File: config.mk
export PLATFORM = ihp-sg13g2
export DESIGN_NAME = rom_programmer
export DESIGN_NICKNAME = d
export VERILOG_FILES = /design/src/rtl/rom_programmer_pkg.sv /design/src/rtl/prom_phase_timer.sv /design/src/rtl/rom_programmer.sv
export SDC_FILE = /design/constraint.sdc
export NUM_CORES = 1
export LEC_CHECK = 0
export BUFFER_PORTS_ARGS = -buffer_cell sg13g2_buf_2
export CORE_MARGIN = 24
export CORE_UTILIZATION = 30
export CTS_CLUSTER_DIAMETER = 120
export DETAILED_ROUTE_END_ITERATION = 8
export PLACE_DENSITY = 0.47
export REMOVE_ABC_BUFFERS = 1
export SLEW_MARGIN = 10
export SYNTH_ARGS = -nofsm -noshare
export SYNTH_HDL_FRONTEND = slang
export SYNTH_SLANG_ARGS = --single-unit
File: constraint.sdc
create_clock -name clk -period 1.14 [get_ports clk]
set_input_delay 0.228 -clock clk [delete_from_list [all_inputs] [get_ports clk]]
set_output_delay 0.228 -clock clk [all_outputs]
set_load 0.02 [all_outputs]
File: src/rtl/rom_programmer_pkg.sv
// Shared definitions for the PROM programmer.
// OP_* codes are the values presented on the operation output. rom_reader
// decodes the same codes.
// TIMER_WIDTH is the width of the phase down-counter.
package rom_programmer_pkg;

    localparam int TIMER_WIDTH = 8;

    typedef enum logic [3:0] {
        OP_IDLE    = 4'd0,
        OP_SETUP   = 4'd1,
        OP_PULSE   = 4'd2,
        OP_RECOVER = 4'd3,
        OP_VERIFY  = 4'd4,
        OP_DONE    = 4'd5,
        OP_ERROR   = 4'd6
    } op_e;

endpackage

File: src/rtl/prom_phase_timer.sv
// Loadable down-counter that times the programming phases.
// Ports:
//   clk, reset_n - system clock and async active-low reset
//   i_load       - load i_value this cycle
//   i_value      - value to load (phase length minus one)
//   o_expired    - count has reached zero
module prom_phase_timer
    import rom_programmer_pkg::*;
(
    input  logic                   clk,
    input  logic                   reset_n,
    input  logic                   i_load,
    input  logic [TIMER_WIDTH-1:0] i_value,
    output logic                   o_expired
);

    logic [TIMER_WIDTH-1:0] r_count;

    always_ff @(posedge clk or negedge reset_n) begin
        if (!reset_n) begin
            r_count <= '0;
        end else if (i_load) begin
            r_count <= i_value;
        end else if (r_count != '0) begin
            r_count <= r_count - 1'b1;
        end
    end

    assign o_expired = (r_count == '0);

endmodule

File: src/rtl/rom_programmer.sv
// Fuse PROM programmer. It steps an address counter, drives the address,
// data and CS lines, applies timed program pulses, reads each word back, and
// retries a bounded number of times.
// Ports:
//   clk, reset_n                         - clock, async active-low reset
//   increment_address/decrement_address  - address strobes, acted on in IDLE
//   start_program, data_line_in          - burn the given word at the current address
//   chip_data_in                         - readback from the PROM
//   operation                            - current state code (OP_*)
//   address_line, data_line_out, data_oe - socket address and data drive
//   chip_select_n, program_pulse         - PROM CS and programming enable
//   busy, done, verify_error             - status
//
// state   | meaning
// IDLE    | waiting; address strobes active
// SETUP   | CS low, data driven, before the first pulse
// PULSE   | programming voltage applied
// RECOVER | pulse off, data released, settling before readback
// VERIFY  | compare readback with the latched word
// DONE    | word verified (one cycle)
// ERROR   | retries exhausted (one cycle unless restarted)
module rom_programmer
    import rom_programmer_pkg::*;
#(
    parameter int unsigned DATA_WIDTH     = 4,
    parameter int unsigned ADDRESS_WIDTH  = 8,
    parameter int unsigned SETUP_CYCLES   = 2,
    parameter int unsigned PULSE_CYCLES   = 4,
    parameter int unsigned RECOVER_CYCLES = 2,
    parameter int unsigned MAX_RETRIES    = 3,
    parameter bit          AUTO_INCREMENT = 1'b1
) (
    input  logic                     clk,
    input  logic                     reset_n,
    input  logic                     increment_address,
    input  logic                     decrement_address,
    input  logic                     start_program,
    input  logic [DATA_WIDTH-1:0]    data_line_in,
    input  logic [DATA_WIDTH-1:0]    chip_data_in,
    output logic [3:0]               operation,
    output logic [ADDRESS_WIDTH-1:0] address_line,
    output logic [DATA_WIDTH-1:0]    data_line_out,
    output logic                     data_oe,
    output logic                     chip_select_n,
    output logic                     program_pulse,
    output logic                     busy,
    output logic                     done,
    output logic                     verify_error
);

    op_e                      r_state;
    op_e                      w_state_nxt;
    logic [ADDRESS_WIDTH-1:0] r_addr;
    logic [DATA_WIDTH-1:0]    r_data;
    logic [3:0]               r_retry;
    logic                     r_data_oe;
    logic                     r_cs_n;
    logic                     r_pulse;
    logic                     r_busy;
    logic                     r_done;
    logic                     r_verify_error;

    logic                     w_tmr_load;
    logic [TIMER_WIDTH-1:0]   w_tmr_value;
    logic                     w_tmr_expired;
    logic                     w_accept;
    logic                     w_match;
    logic                     w_can_retry;

    prom_phase_timer u_timer (
        .clk       (clk),
        .reset_n   (reset_n),
        .i_load    (w_tmr_load),
        .i_value   (w_tmr_value),
        .o_expired (w_tmr_expired)
    );

    assign w_match     = (chip_data_in == r_data);
    assign w_can_retry = (r_retry < 4'(MAX_RETRIES));

    always_ff @(posedge clk or negedge reset_n) begin
        if (!reset_n) begin
            r_state <= OP_IDLE;
        end else begin
            r_state <= w_state_nxt;
        end
    end

    always_comb begin
        w_state_nxt = r_state;
        w_tmr_load  = 1'b0;
        w_tmr_value = '0;
        w_accept    = 1'b0;
        case (r_state)
            OP_IDLE, OP_DONE, OP_ERROR: begin
                if (start_program) begin
                    w_accept    = 1'b1;
                    w_state_nxt = OP_SETUP;
                    w_tmr_load  = 1'b1;
                    w_tmr_value = TIMER_WIDTH'(SETUP_CYCLES - 1);
                end else begin
                    w_state_nxt = OP_IDLE;
                end
            end
            OP_SETUP: begin
                if (w_tmr_expired) begin
                    w_state_nxt = OP_PULSE;
                    w_tmr_load  = 1'b1;
                    w_tmr_value = TIMER_WIDTH'(PULSE_CYCLES - 1);
                end
            end
            OP_PULSE: begin
                if (w_tmr_expired) begin
                    w_state_nxt = OP_RECOVER;
                    w_tmr_load  = 1'b1;
                    w_tmr_value = TIMER_WIDTH'(RECOVER_CYCLES - 1);
                end
            end
            OP_RECOVER: begin
                if (w_tmr_expired) begin
                    w_state_nxt = OP_VERIFY;
                end
            end
            OP_VERIFY: begin
                if (w_match) begin
                    w_state_nxt = OP_DONE;
                end else if (w_can_retry) begin
                    // Retries go straight back to PULSE; the lines are already set up.
                    w_state_nxt = OP_PULSE;
                    w_tmr_load  = 1'b1;
                    w_tmr_value = TIMER_WIDTH'(PULSE_CYCLES - 1);
                end else begin
                    w_state_nxt = OP_ERROR;
                end
            end
            default: w_state_nxt = OP_IDLE;
        endcase
    end

    // The outputs are registered from the next state, so they always line up with the state register.
    always_ff @(posedge clk or negedge reset_n) begin
        if (!reset_n) begin
            r_addr         <= '0;
            r_data         <= '0;
            r_retry        <= '0;
            r_data_oe      <= 1'b0;
            r_cs_n         <= 1'b1;
            r_pulse        <= 1'b0;
            r_busy         <= 1'b0;
            r_done         <= 1'b0;
            r_verify_error <= 1'b0;
        end else begin
            if (w_accept) begin
                r_data         <= data_line_in;
                r_retry        <= '0;
                r_verify_error <= 1'b0;
            end else if (r_state == OP_VERIFY && !w_match && w_can_retry) begin
                r_retry <= r_retry + 1'b1;
            end

            if (r_state == OP_VERIFY && !w_match && !w_can_retry) begin
                r_verify_error <= 1'b1;
            end

            if (r_state == OP_IDLE && !start_program) begin
                if (increment_address && !decrement_address) begin
                    r_addr <= r_addr + 1'b1;
                end else if (decrement_address && !increment_address) begin
                    r_addr <= r_addr - 1'b1;
                end
            end else if (r_state == OP_VERIFY && w_match && AUTO_INCREMENT) begin
                r_addr <= r_addr + 1'b1;
            end

            r_done    <= (r_state == OP_VERIFY) && w_match;
            r_pulse   <= (w_state_nxt == OP_PULSE);
            r_data_oe <= (w_state_nxt == OP_SETUP) || (w_state_nxt == OP_PULSE);
            r_busy    <= (w_state_nxt == OP_SETUP) || (w_state_nxt == OP_PULSE) ||
                         (w_state_nxt == OP_RECOVER) || (w_state_nxt == OP_VERIFY);
            r_cs_n    <= !((w_state_nxt == OP_SETUP) || (w_state_nxt == OP_PULSE) ||
                           (w_state_nxt == OP_RECOVER) || (w_state_nxt == OP_VERIFY));
        end
    end

    assign operation     = r_state;
    assign address_line  = r_addr;
    assign data_line_out = r_data;
    assign data_oe       = r_data_oe;
    assign chip_select_n = r_cs_n;
    assign program_pulse = r_pulse;
    assign busy          = r_busy;
    assign done          = r_done;
    assign verify_error  = r_verify_error;

endmodule

==> summary.txt, run 1 <==
Timing
  • F_max: 924 MHz
  • Fin Setup TNS: 0 ns
  • Tmin final: 1.08 ns
  • Max-fanout violation count: 0
  • Slew HR: 0.909
  • Tightest Pin Transition: 0.229 ns
  • Hold Fails Final Rpt: 0
  • Hold_ws: 0.195 ns
  • RSZ-0062 raised after global routing: yes
  • Worst clock skew: 0.00430 ns
  • Final Max Tran Viols: 0
  • # setup viols final: 0
  • Tcrit/Tclk final: 0.949

Route
  • Vias per cell: about 5.5
  • Remaining DRCs: 0
  • Final antenna-violating net count: 0
  • Vias: between 1k and 1.5k
  • Post-Route WL: 6.23 mm
  • Per-cell routed wire length: about 24 µm
  • Drt initial violations: 31
  • First-pass DRT Iterations: 2

Critical path
  • Worst-path fanout max: 8
  • Required @ worst endpoint: 1.24 ns
  • Setup crit start kind: flop
  • Crit path arrival time: 1.19 ns
  • Critical path capture point type: flop
  • Kind of critical path: reg -> reg

Power
  • VDD IR max: between 0.01 and 0.015 V
  • Pwr Density: 1150 nW/µm²
  • Pleak: approximately 0.43 µW

Synthesis
  • Cell area after synthesis: 3310 µm²
  • Seq/Total Area, Yosys: 0.488
  • Cells after Synth: 192
  • FF+latch count, synth: 33
  • Yosys warns: 1
  • Syn Area/Cell: 17.2 µm²
  • Post-synth cell types: 32

Clock network
  • Worst skew pair latency: 0.22 ns
  • H-tree depth: 3
  • # hold bufs at CTS: 0
  • CTS sink cnt: 33
  • Clock buffer depth: 2
  • CTS root buf: buf_4
  • TritonCTS Buffers: 9
  • TritonCTS clock tree: built
  • CTS clock-pin slew for the worst setup and hold paths: 0.04 ns

Die
  • Tap Count: 0
  • Core Rows: 27
  • Core area: 10700 µm²
  • Die width: 153 µm
  • Full die area: 23400 µm²
  • Die height: 153 µm
  • Initial Util: 0.310
  • I/O pin count: 35

Global routing
  • GR Util Metal4: 0
  • GRT Residual Overflow: 0
  • Metal3 usage: 0.0687
  • Initial antenna violation count: 0
  • Grt Metal2 use: 0.0880
  • First-pass GRT wire length: 10.0 mm
  • Largest net degree at the start of global routing: 9
  • Vias in the first global route: 1616
  • GRT busiest layer: Metal2
  • Total Routing Usage GR: 0.0387

Run
  • Maximum Capacitance Violations: 0

Layout
  • Diode count: 0
  • Commonest non-fill, non-tap cell in the layout: buf_2
  • Layout Area Growth over Synthesis: 20.4%
  • Net count, final: around 270
  • Most frequent cells in the layout: buf_2 (39), dfrbpq_1 (28), buf_1 (22)
  • Fillers: 709
  • Share of cells above drive strength 1: 0.250

Place
  • Final HPWL DP: 4.93 mm
  • Port bufs: 33
  • Routability Congestion: around 0.52

Min path
  • Worst min path class: in -> reg

Outcome
  • Status: complete, no violations
## cells by family after synthesis
group	after synthesis	synth area share
buf+inv	18	0.0460
xor+xnor	17	0.0745
flops	33	0.488
mux	13	0.0712
simple gates	81	0.235
compound gates	29	0.0833
other cells	1	0.00219
## sequential cells by signal, summed over array words and instances (netlist names)
| name | count |
|---|---|
| chip_select_n | 1 |
| data_line_out | 4 |
| u_timer.r_count | 8 |
| data_oe | 1 |
| address_line | 8 |
| operation | 3 |
| r_retry | 4 |
| verify_error | 1 |
| busy | 1 |
| program_pulse | 1 |
| done | 1 |
## through the flow
step | util | cells | instance area [µm²] | power, µW | worst slack [ns]
after global routing | 0.373 | 264 | 3990 | 4920 | -0.0581
after detailed placement | 0.353 | 246 | 3770 | 4010 | -0.0307
after CTS | 0.369 | 262 | 3940 | 4610 | 0.0242
after global placement | 0.353 | 246 | 3770 | 4010 | 0.00689
final | 0.373 | 264 | 3990 | 4600 | 0.0582
after floorplan | - | 181 | 3200 | 3310 | -0.107
## path summary, 6_finish.rpt
path,from,end,slack [ns],depth (start not counted)
min,data_line_in[1],data_line_out[1],0.20,2
min in group asynchronous,reset_n,u_timer.r_count[1],0.22,1
min reg2reg,r_retry[2],r_retry[2],0.27,1
max,data_line_out[3],address_line[2],0.06,6
max reg2reg,data_line_out[3],address_line[2],0.06,6
max in group asynchronous,reset_n,done,0.62,2
## synthesized netlist by cell type (all sizes together)
| cell type | count | area, µm² |
|---|---|---|
| or2 | 5 | 45.4 |
| o21ai | 12 | 109 |
| dfrbpq | 33 | 1620 |
| a21oi | 14 | 127 |
| nand3b | 2 | 25.4 |
| nand4 | 5 | 54.4 |
| inv | 7 | 38.1 |
| and4 | 2 | 29.0 |
| mux2 | 13 | 236 |
| tielo | 1 | 7.26 |
| a221oi | 1 | 14.5 |
| xnor2 | 15 | 218 |
| nor2b | 7 | 63.5 |
| xor2 | 2 | 29.0 |
| or3 | 2 | 25.4 |
| a21o | 2 | 25.4 |
| nor4 | 3 | 54.4 |
| nor3 | 5 | 59.9 |
| buf | 11 | 114 |
| nor2 | 14 | 105 |
| and3 | 3 | 38.1 |
| nand2 | 15 | 112 |
| and2 | 2 | 18.1 |
| nand3 | 12 | 109 |
| nand2b | 4 | 36.3 |
## worst max-delay path: stages (launching register included)
cell,delay [ns]
dfrbpq_1,0.21
xnor2_1,0.11
nand4_1,0.17
o21ai_1,0.14
buf_4,0.14
nand3b_1,0.10
xnor2_1,0.10
## layout make-up
type / count / area (µm²) / area share
Clock buffer: 9 / 131 / 0.0328
Clock inverter: 7 / 38.1 / 0.00955
Inverter: 7 / 38.1 / 0.00955
Multi-Input combinational cell: 140 / 1540 / 0.386
Sequential cell: 33 / 1630 / 0.408
Tie cell: 1 / 7.26 / 0.00182
Timing Repair Buffer: 67 / 610 / 0.153
## what timing repair did
item,4_1_cts,5_1_grt
pin swaps,0,6
setup buffers,0,2
setup endpoints to repair,1,23
resized for setup,1,11
hold endpoints to repair,0,0
## report_power, final
part	switching, µW	internal [µW]
Clock	286	307
Combinational	919	819
Sequential	194	2070
## routing by layer
| layer | up-vias | wire [µm] |
|---|---|---|
| Metal2 | 633 | 3220 |
| Metal4 | 0 | 1 |
| Metal1 | 821 | - |
| Metal3 | 2 | 3010 |
| Metal5 | - | 0 |
(Power assumes the default switching activity.)
==> run 2: changes to the inputs <==
- CTS_BUF_LIST: unset -> sg13g2_buf_8
==> run 2 against run 1 <==
  * Via count up 1.2%
  * Wire length rose by 0.37%
  * Cell area up 2.4%
  * Setup slack improved by 0.0068 ns
  * Register-to-register slack about the same
  * Sequential cell count unchanged
  * Critical path depth unchanged
  * Maximum frequency grew 0.63%
  * Clock power is 57% higher
  * Clock skew fell by 0.0021 ns
  * Sequential power is essentially flat
  * Critical path type unchanged
  * Largest power group unchanged
  * Highest routed layer unchanged
==> summary.txt, run 2 (synthesis gave the netlist of run 1 again) <==
Outcome
  • Status: complete, no violations

Route
  • Vias per cell: 5.54 (+0.48%)
  • DRT Metal2 WL: 3.21 mm (-0.43%)
  • Final antenna-violating net count: 0 (unchanged)
  • Max layer used: Metal4
  • First-pass DRT Iterations: 4 (+2)
  • Drt initial violations: 31 (unchanged)
  • Post-Route WL: 6.25 mm (+0.37%)
  • Metal3 wire length: 3.03 mm (+0.93%)
  • Metal4 wire len: 10 µm (+900%)
  • Per-cell routed wire length: 23.5 µm (-0.39%)
  • Remaining DRCs: 0 (unchanged)
  • Vias: 1474 (+1.2%)

Critical path
  • Worst-path fanout max: 8 (unchanged)
  • Kind of critical path: reg -> reg
  • Required @ worst endpoint: 1.19 ns (-0.05 ns)
  • Crit path arrival time: 1.12 ns (-0.07 ns)
  • Critical path capture point type: flop
  • Setup crit start kind: flop

Layout
  • Layout Cells excl Fill: 266 (+0.76%)
  • Commonest non-fill, non-tap cell in the layout: buf_2
  • Share of cells above drive strength 1: 0.248 (-0.00188)
  • Fillers: 697 (-1.7%)
  • Layout Area Growth over Synthesis: 23.3%
  • Net count, final: 274 (+0.74%)
  • Most frequent cells in the layout: buf_2 (37), dfrbpq_1 (26), buf_1 (26)
  • Post-Route Utilization: 0.382 (+0.00901)
  • Diode count: 0 (unchanged)

Die
  • Full die area: 23400 µm² (unchanged)
  • Core Rows: 27 (unchanged)
  • Initial Util: 0.310 (unchanged)
  • Die width: 153 µm (unchanged)
  • I/O pin count: 35 (unchanged)
  • Die height: 153 µm (unchanged)
  • Core area: 10700 µm² (unchanged)
  • Tap Count: 0 (unchanged)

Global routing
  • GRT Residual Overflow: 0 (unchanged)
  • Initial antenna violation count: 0 (unchanged)
  • Vias in the first global route: 1614 (-0.12%)
  • First-pass GRT wire length: 10.0 mm (unchanged)
  • Total Routing Usage GR: 0.0384 (-0.000253)
  • Largest net degree at the start of global routing: 9 (unchanged)

Timing
  • Tmin final: 1.08 ns (-0.00677 ns)
  • # setup viols final: 0 (unchanged)
  • RSZ-0062 raised after global routing: yes
  • Slew HR: 0.909 (about the same)
  • Final Max Tran Viols: 0 (unchanged)
  • Max-fanout violation count: 0 (unchanged)
  • Tcrit/Tclk final: 0.943 (-0.00594)
  • Hold Fails Final Rpt: 0 (unchanged)
  • Tightest Pin Transition: 0.228 ns (-0.00129 ns)
  • Fin Setup TNS: 0 ns (unchanged)
  • Worst clock skew: 0.00223 ns (-0.00207 ns)
  • F_max: 930 MHz (+0.63%)

Clock network
  • Clock buffer depth: 2 (unchanged)
  • Worst skew pair latency: 0.17 ns (-0.05 ns)
  • CTS sink cnt: 33 (unchanged)
  • TritonCTS Buffers: 9 (unchanged)
  • # hold bufs at CTS: 0 (unchanged)
  • H-tree depth: 3 (unchanged)
  • CTS clock-pin slew for the worst setup and hold paths: 0.03 ns (about the same)
  • TritonCTS clock tree: built
  • CTS root buf: buf_8

Power
  • VDD IR max: 0.0164 V (+41%)
  • Power share of the combinational group: 0.353 (-0.025)
  • Clk pwr share: 0.188 (+0.059)
  • Pwr Density: 1210 nW/µm² (+5.3%)
  • Sequential power share: 0.459 (-0.034)
  • Pleak: 0.431 µW (-0.39%)
  • Switching share of power: 0.294 (-0.0107)
  • Overall power: 4960 µW (+7.9%)
  • NetSw: 1460 µW (+4.1%)
  • P_int: 3500 µW (+9.5%)

Place
  • Final HPWL DP: 4.93 mm (unchanged)
  • Placed cells: 246 (unchanged)
  • Port bufs: 33 (unchanged)
  • Routability Congestion: 0.517 (unchanged)

Run
  • Maximum Capacitance Violations: 0 (unchanged)

Min path
  • Worst min path class: in -> reg
-- run 2: cell types whose count changed in the layout (fill, tap and decap cells not counted) --
cell | before | now
buf_4 | 14 | 5
buf_8 | 1 | 10
buf_1 | 22 | 26
buf_2 | 39 | 37
dfrbpq_1 | 28 | 26
dfrbpq_2 | 5 | 7
-- run 2: stage by stage --
step                      cell area (µm²)  hold slack [ns]  worst slack [ns]
final                                4080            0.250            0.0649
after global routing                 4080            0.240           -0.0410
after CTS                            4020            0.240            0.0409
after detailed placement             3770            0.264           -0.0307
after global placement               3770            0.263           0.00689
after floorplan                      3200            0.252            -0.107
-- run 2: final cells by class --
| class | count | area, µm² | share of cell area |
|---|---|---|---|
| Multi-Input combinational cell | 140 | 1540 | 0.377 |
| Timing Repair Buffer | 69 | 621 | 0.152 |
| Inverter | 7 | 38.1 | 0.00933 |
| Clock buffer | 9 | 212 | 0.0520 |
| Clock inverter | 7 | 38.1 | 0.00933 |
| Sequential cell | 33 | 1630 | 0.399 |
| Tie cell | 1 | 7.26 | 0.00178 |
-- run 2: worst paths after layout --
| check | startpoint | end | slack, ns | cells past startpoint |
|---|---|---|---|---|
| max in group asynchronous | reset_n | done | 0.57 | 2 |
| worst min register to register | r_retry[2] | r_retry[2] | 0.27 | 1 |
| min in group asynchronous | reset_n | u_timer.r_count[1] | 0.28 | 1 |
| worst max-delay path | data_line_out[3] | address_line[2] | 0.06 | 6 |
| worst max register to register | data_line_out[3] | address_line[2] | 0.06 | 6 |
| worst min-delay path | data_line_in[1] | data_line_out[1] | 0.25 | 2 |
-- run 2: what timing repair did --
item | in CTS | in global routing
endpoints found under the setup margin | 0 | 23
gates resized for setup | 0 | 12
setup buffers | 0 | 4
-- run 2: per-layer routing --
layer | GRT usage | vias up
Metal1 | - | 826
Metal2 | 0.0885 | 644
Metal3 | 0.0673 | 4
Metal4 | 0 | 0
Metal5 | 0 | -
-- run 2: critical path, cell delays in order, from the launching register on --
cell and delay [ns]:
dfrbpq_2 0.19, xnor2_1 0.10, nand4_1 0.18, o21ai_1 0.14
buf_4 0.14, nand3b_1 0.10, xnor2_1 0.10
-- run 2: power by group through the flow --
stage	clock (µW)	combinational [µW]	sequential (µW)
detailed placement	0	1740	2270
CTS	959	1730	2260
global placement	0	1730	2280
floorplan	0	851	2460
finish	933	1750	2280
global route	1010	1950	2320
==> run 3: changes to the inputs <==
- CELL_PAD_IN_SITES_DETAIL_PLACEMENT: unset -> 2
- CELL_PAD_IN_SITES_GLOBAL_PLACEMENT: unset -> 2
- PLACE_DENSITY: 0.47 -> 0.66
==> run 3 against run 2 <==
  * Die area unchanged
  * Cell count is 2.3% higher
  * Utilization grew 0.66 points
  * Hold slack worse by 0.00095 ns
  * Global-route usage grew 0.78 points
  * Maximum frequency decreased by 2.8%
  * Register-to-register slack lost 0.03 ns
  * Setup slack worse by 0.031 ns
  * Clock power increased by 2%
==> summary.txt, run 3 (synthesis gave the netlist of run 1 again) <==
Outcome
  • Status: complete, no violations

Critical path
  • Crit path arrival time: 1.16 ns (+0.04 ns)
  • Worst-path fanout max: 8 (unchanged)
  • Crit path cell chain: xnor2_1 > nand4_1 > o21ai_1 > buf_4 > nand3_1 > xnor2_1
  • Kind of critical path: reg -> reg
  • Critical path capture point type: flop
  • Most common cell on crit path: xnor2_1
  • Setup crit start kind: flop
  • Critical Path Start: data_line_out[3]
  • Worst r2r src: data_line_out[3]
  • Required @ worst endpoint: 1.19 ns (about the same)
  • Slowest CP cell: dfrbpq_2
  • Delay-heaviest family, CP: simple AND/OR/NAND/NOR gates
  • Critical path buffers and inverters: 1 (unchanged)
  • Slowest cell delay on critical path: 0.20 ns (about the same)

Layout
  • Commonest non-fill, non-tap cell in the layout: buf_2
  • Net count, final: 280 (+2.2%)
  • Diode count: 0 (unchanged)
  • Post-Route Utilization: 0.389 (+0.00663)
  • Most frequent cells in the layout: buf_2 (36), buf_1 (32), dfrbpq_1 (28)
  • Share of cells above drive strength 1: 0.243 (-0.00547)
  • Layout Area Growth over Synthesis: 25.5%

Timing
  • F_max: 904 MHz (-2.8%)
  • Tightest Pin Transition: 0.224 ns (-0.00393 ns)
  • Max-fanout violation count: 0 (unchanged)
  • Final Max Tran Viols: 0 (unchanged)
  • RSZ-0062 raised after global routing: yes
  • Slew HR: 0.911 (+0.00157)
  • Hold Fails Final Rpt: 0 (unchanged)
  • Tcrit/Tclk final: 0.971 (+0.0276)
  • Tmin final: 1.11 ns (+0.0314 ns)
  • # setup viols final: 0 (unchanged)
  • Worst clock skew: 0.00347 ns (+0.00125 ns)
  • Final setup margin: 0.0335 ns (-0.0314 ns)

Clock network
  • TritonCTS clock tree: built
  • H-tree depth: 3 (unchanged)
  • CTS sink cnt: 33 (unchanged)
  • CTS clock-pin slew for the worst setup and hold paths: 0.03 ns (about the same)
  • Worst skew pair latency: 0.17 ns (about the same)
  • TritonCTS Buffers: 9 (unchanged)
  • # hold bufs at CTS: 0 (unchanged)
  • CTS root buf: buf_8
  • Clock buffer depth: 2 (unchanged)

Route
  • First-pass DRT Iterations: 4 (unchanged)
  • Post-Route WL: 7.73 mm (+24%)
  • Remaining DRCs: 0 (unchanged)
  • Final antenna-violating net count: 0 (unchanged)
  • Vias per cell: 5.75 (+3.8%)
  • Vias: 1565 (+6.2%)
  • Drt initial violations: 59 (+90%)
  • Per-cell routed wire length: 28.4 µm (+21%)

Global routing
  • First-pass GRT wire length: 11.9 mm (+19%)
  • Largest net degree at the start of global routing: 9 (unchanged)
  • Vias in the first global route: 1778 (+10%)
  • Total Routing Usage GR: 0.0463 (+0.00783)
  • GRT Residual Overflow: 0 (unchanged)
  • Initial antenna violation count: 0 (unchanged)

Run
  • Maximum Capacitance Violations: 0 (unchanged)

Die
  • Tap Count: 0 (unchanged)
  • Die height: 153 µm (unchanged)
  • I/O pin count: 35 (unchanged)
  • Full die area: 23400 µm² (unchanged)
  • Core Rows: 27 (unchanged)
  • Initial Util: 0.310 (unchanged)
  • Die width: 153 µm (unchanged)
  • Core area: 10700 µm² (unchanged)

Power
  • VDD IR max: 0.0133 V (-19%)
  • Pleak: 0.422 µW (-2.0%)
  • Pwr Density: 1240 nW/µm² (+2.3%)

Place
  • Final HPWL DP: 5.90 mm (+20%)
  • Routability Congestion: 0.565 (+9.2%)
  • Port bufs: 33 (unchanged)
  • Pre-CTS setup slack: -0.0655 ns (-0.0348 ns)

Min path
  • Hold path startpoint: data_line_in[1]
  • Worst min path class: in -> reg
[run 3: cell count changes in the layout (fill, tap and decap cells not counted), moves of 2 or more]
cell	before	now
a21oi_1	14	12
buf_8	10	12
buf_1	26	32
dfrbpq_1	26	28
dfrbpq_2	7	5
a21oi_2	0	2
[run 3: routing by layer]
metal,wire length [µm],GRT usage,vias to the layer above
Metal1,-,-,839
Metal2,4320,0.119,722
Metal3,3400,0.0718,4
Metal4,7,0,0
Metal5,0,0,-
[run 3: timing repair]
item | 4_1_cts | 5_1_grt
pin swaps | 3 | 12
gates resized for setup | 2 | 11
cloned | 0 | 0
setup endpoints to repair | 2 | 26
setup buffers | 0 | 8
[run 3: worst register-to-register path: stages, from the launching register on]
cell	delay [ns]
dfrbpq_2	0.20
xnor2_1	0.10
nand4_1	0.18
o21ai_1	0.14
buf_4	0.15
nand3_1	0.11
xnor2_1	0.12
[run 3: cell type report]
| cell class | instances | area [µm²] |
|---|---|---|
| Clock buffer | 9 | 212 |
| Clock inverter | 7 | 38.1 |
| Fill cell | 737 | 6520 |
| Inverter | 7 | 38.1 |
| Multi-Input combinational cell | 140 | 1550 |
| Sequential cell | 33 | 1630 |
| Tie cell | 1 | 7.26 |
| Timing Repair Buffer | 75 | 688 |
[run 3: metrics by stage]
stage                     std cells  hold slack (ns)  total power, µW  cell area (µm²)  setup TNS [ns]
after floorplan                 181            0.252             3310             3200          -0.911
after global placement          248            0.263             4070             3800        -0.00404
after detailed placement        248            0.263             4120             3800          -0.379
after CTS                       264            0.237             5100             4060               0
after global routing            272            0.239             5480             4150          -0.214
final                           272            0.249             5160             4150               0
[run 3: worst paths after layout]
path | depth (start not counted) | endpoint | slack (ns)
worst max-delay path | 6 | address_line[6] | 0.03
worst min-delay path | 2 | data_line_out[1] | 0.25
worst max register to register | 6 | address_line[6] | 0.03
worst min register to register | 1 | r_retry[2] | 0.27
max in group asynchronous | 2 | busy | 0.55
min in group asynchronous | 2 | data_line_out[0] | 0.43
[run 3: power breakdown]
part / switching (µW) / total, µW / internal [µW]
combinational: 1030 / 1940 / 903
sequential: 200 / 2280 / 2080
clock: 355 / 952 / 597
total: 1590 / 5160 / 3580
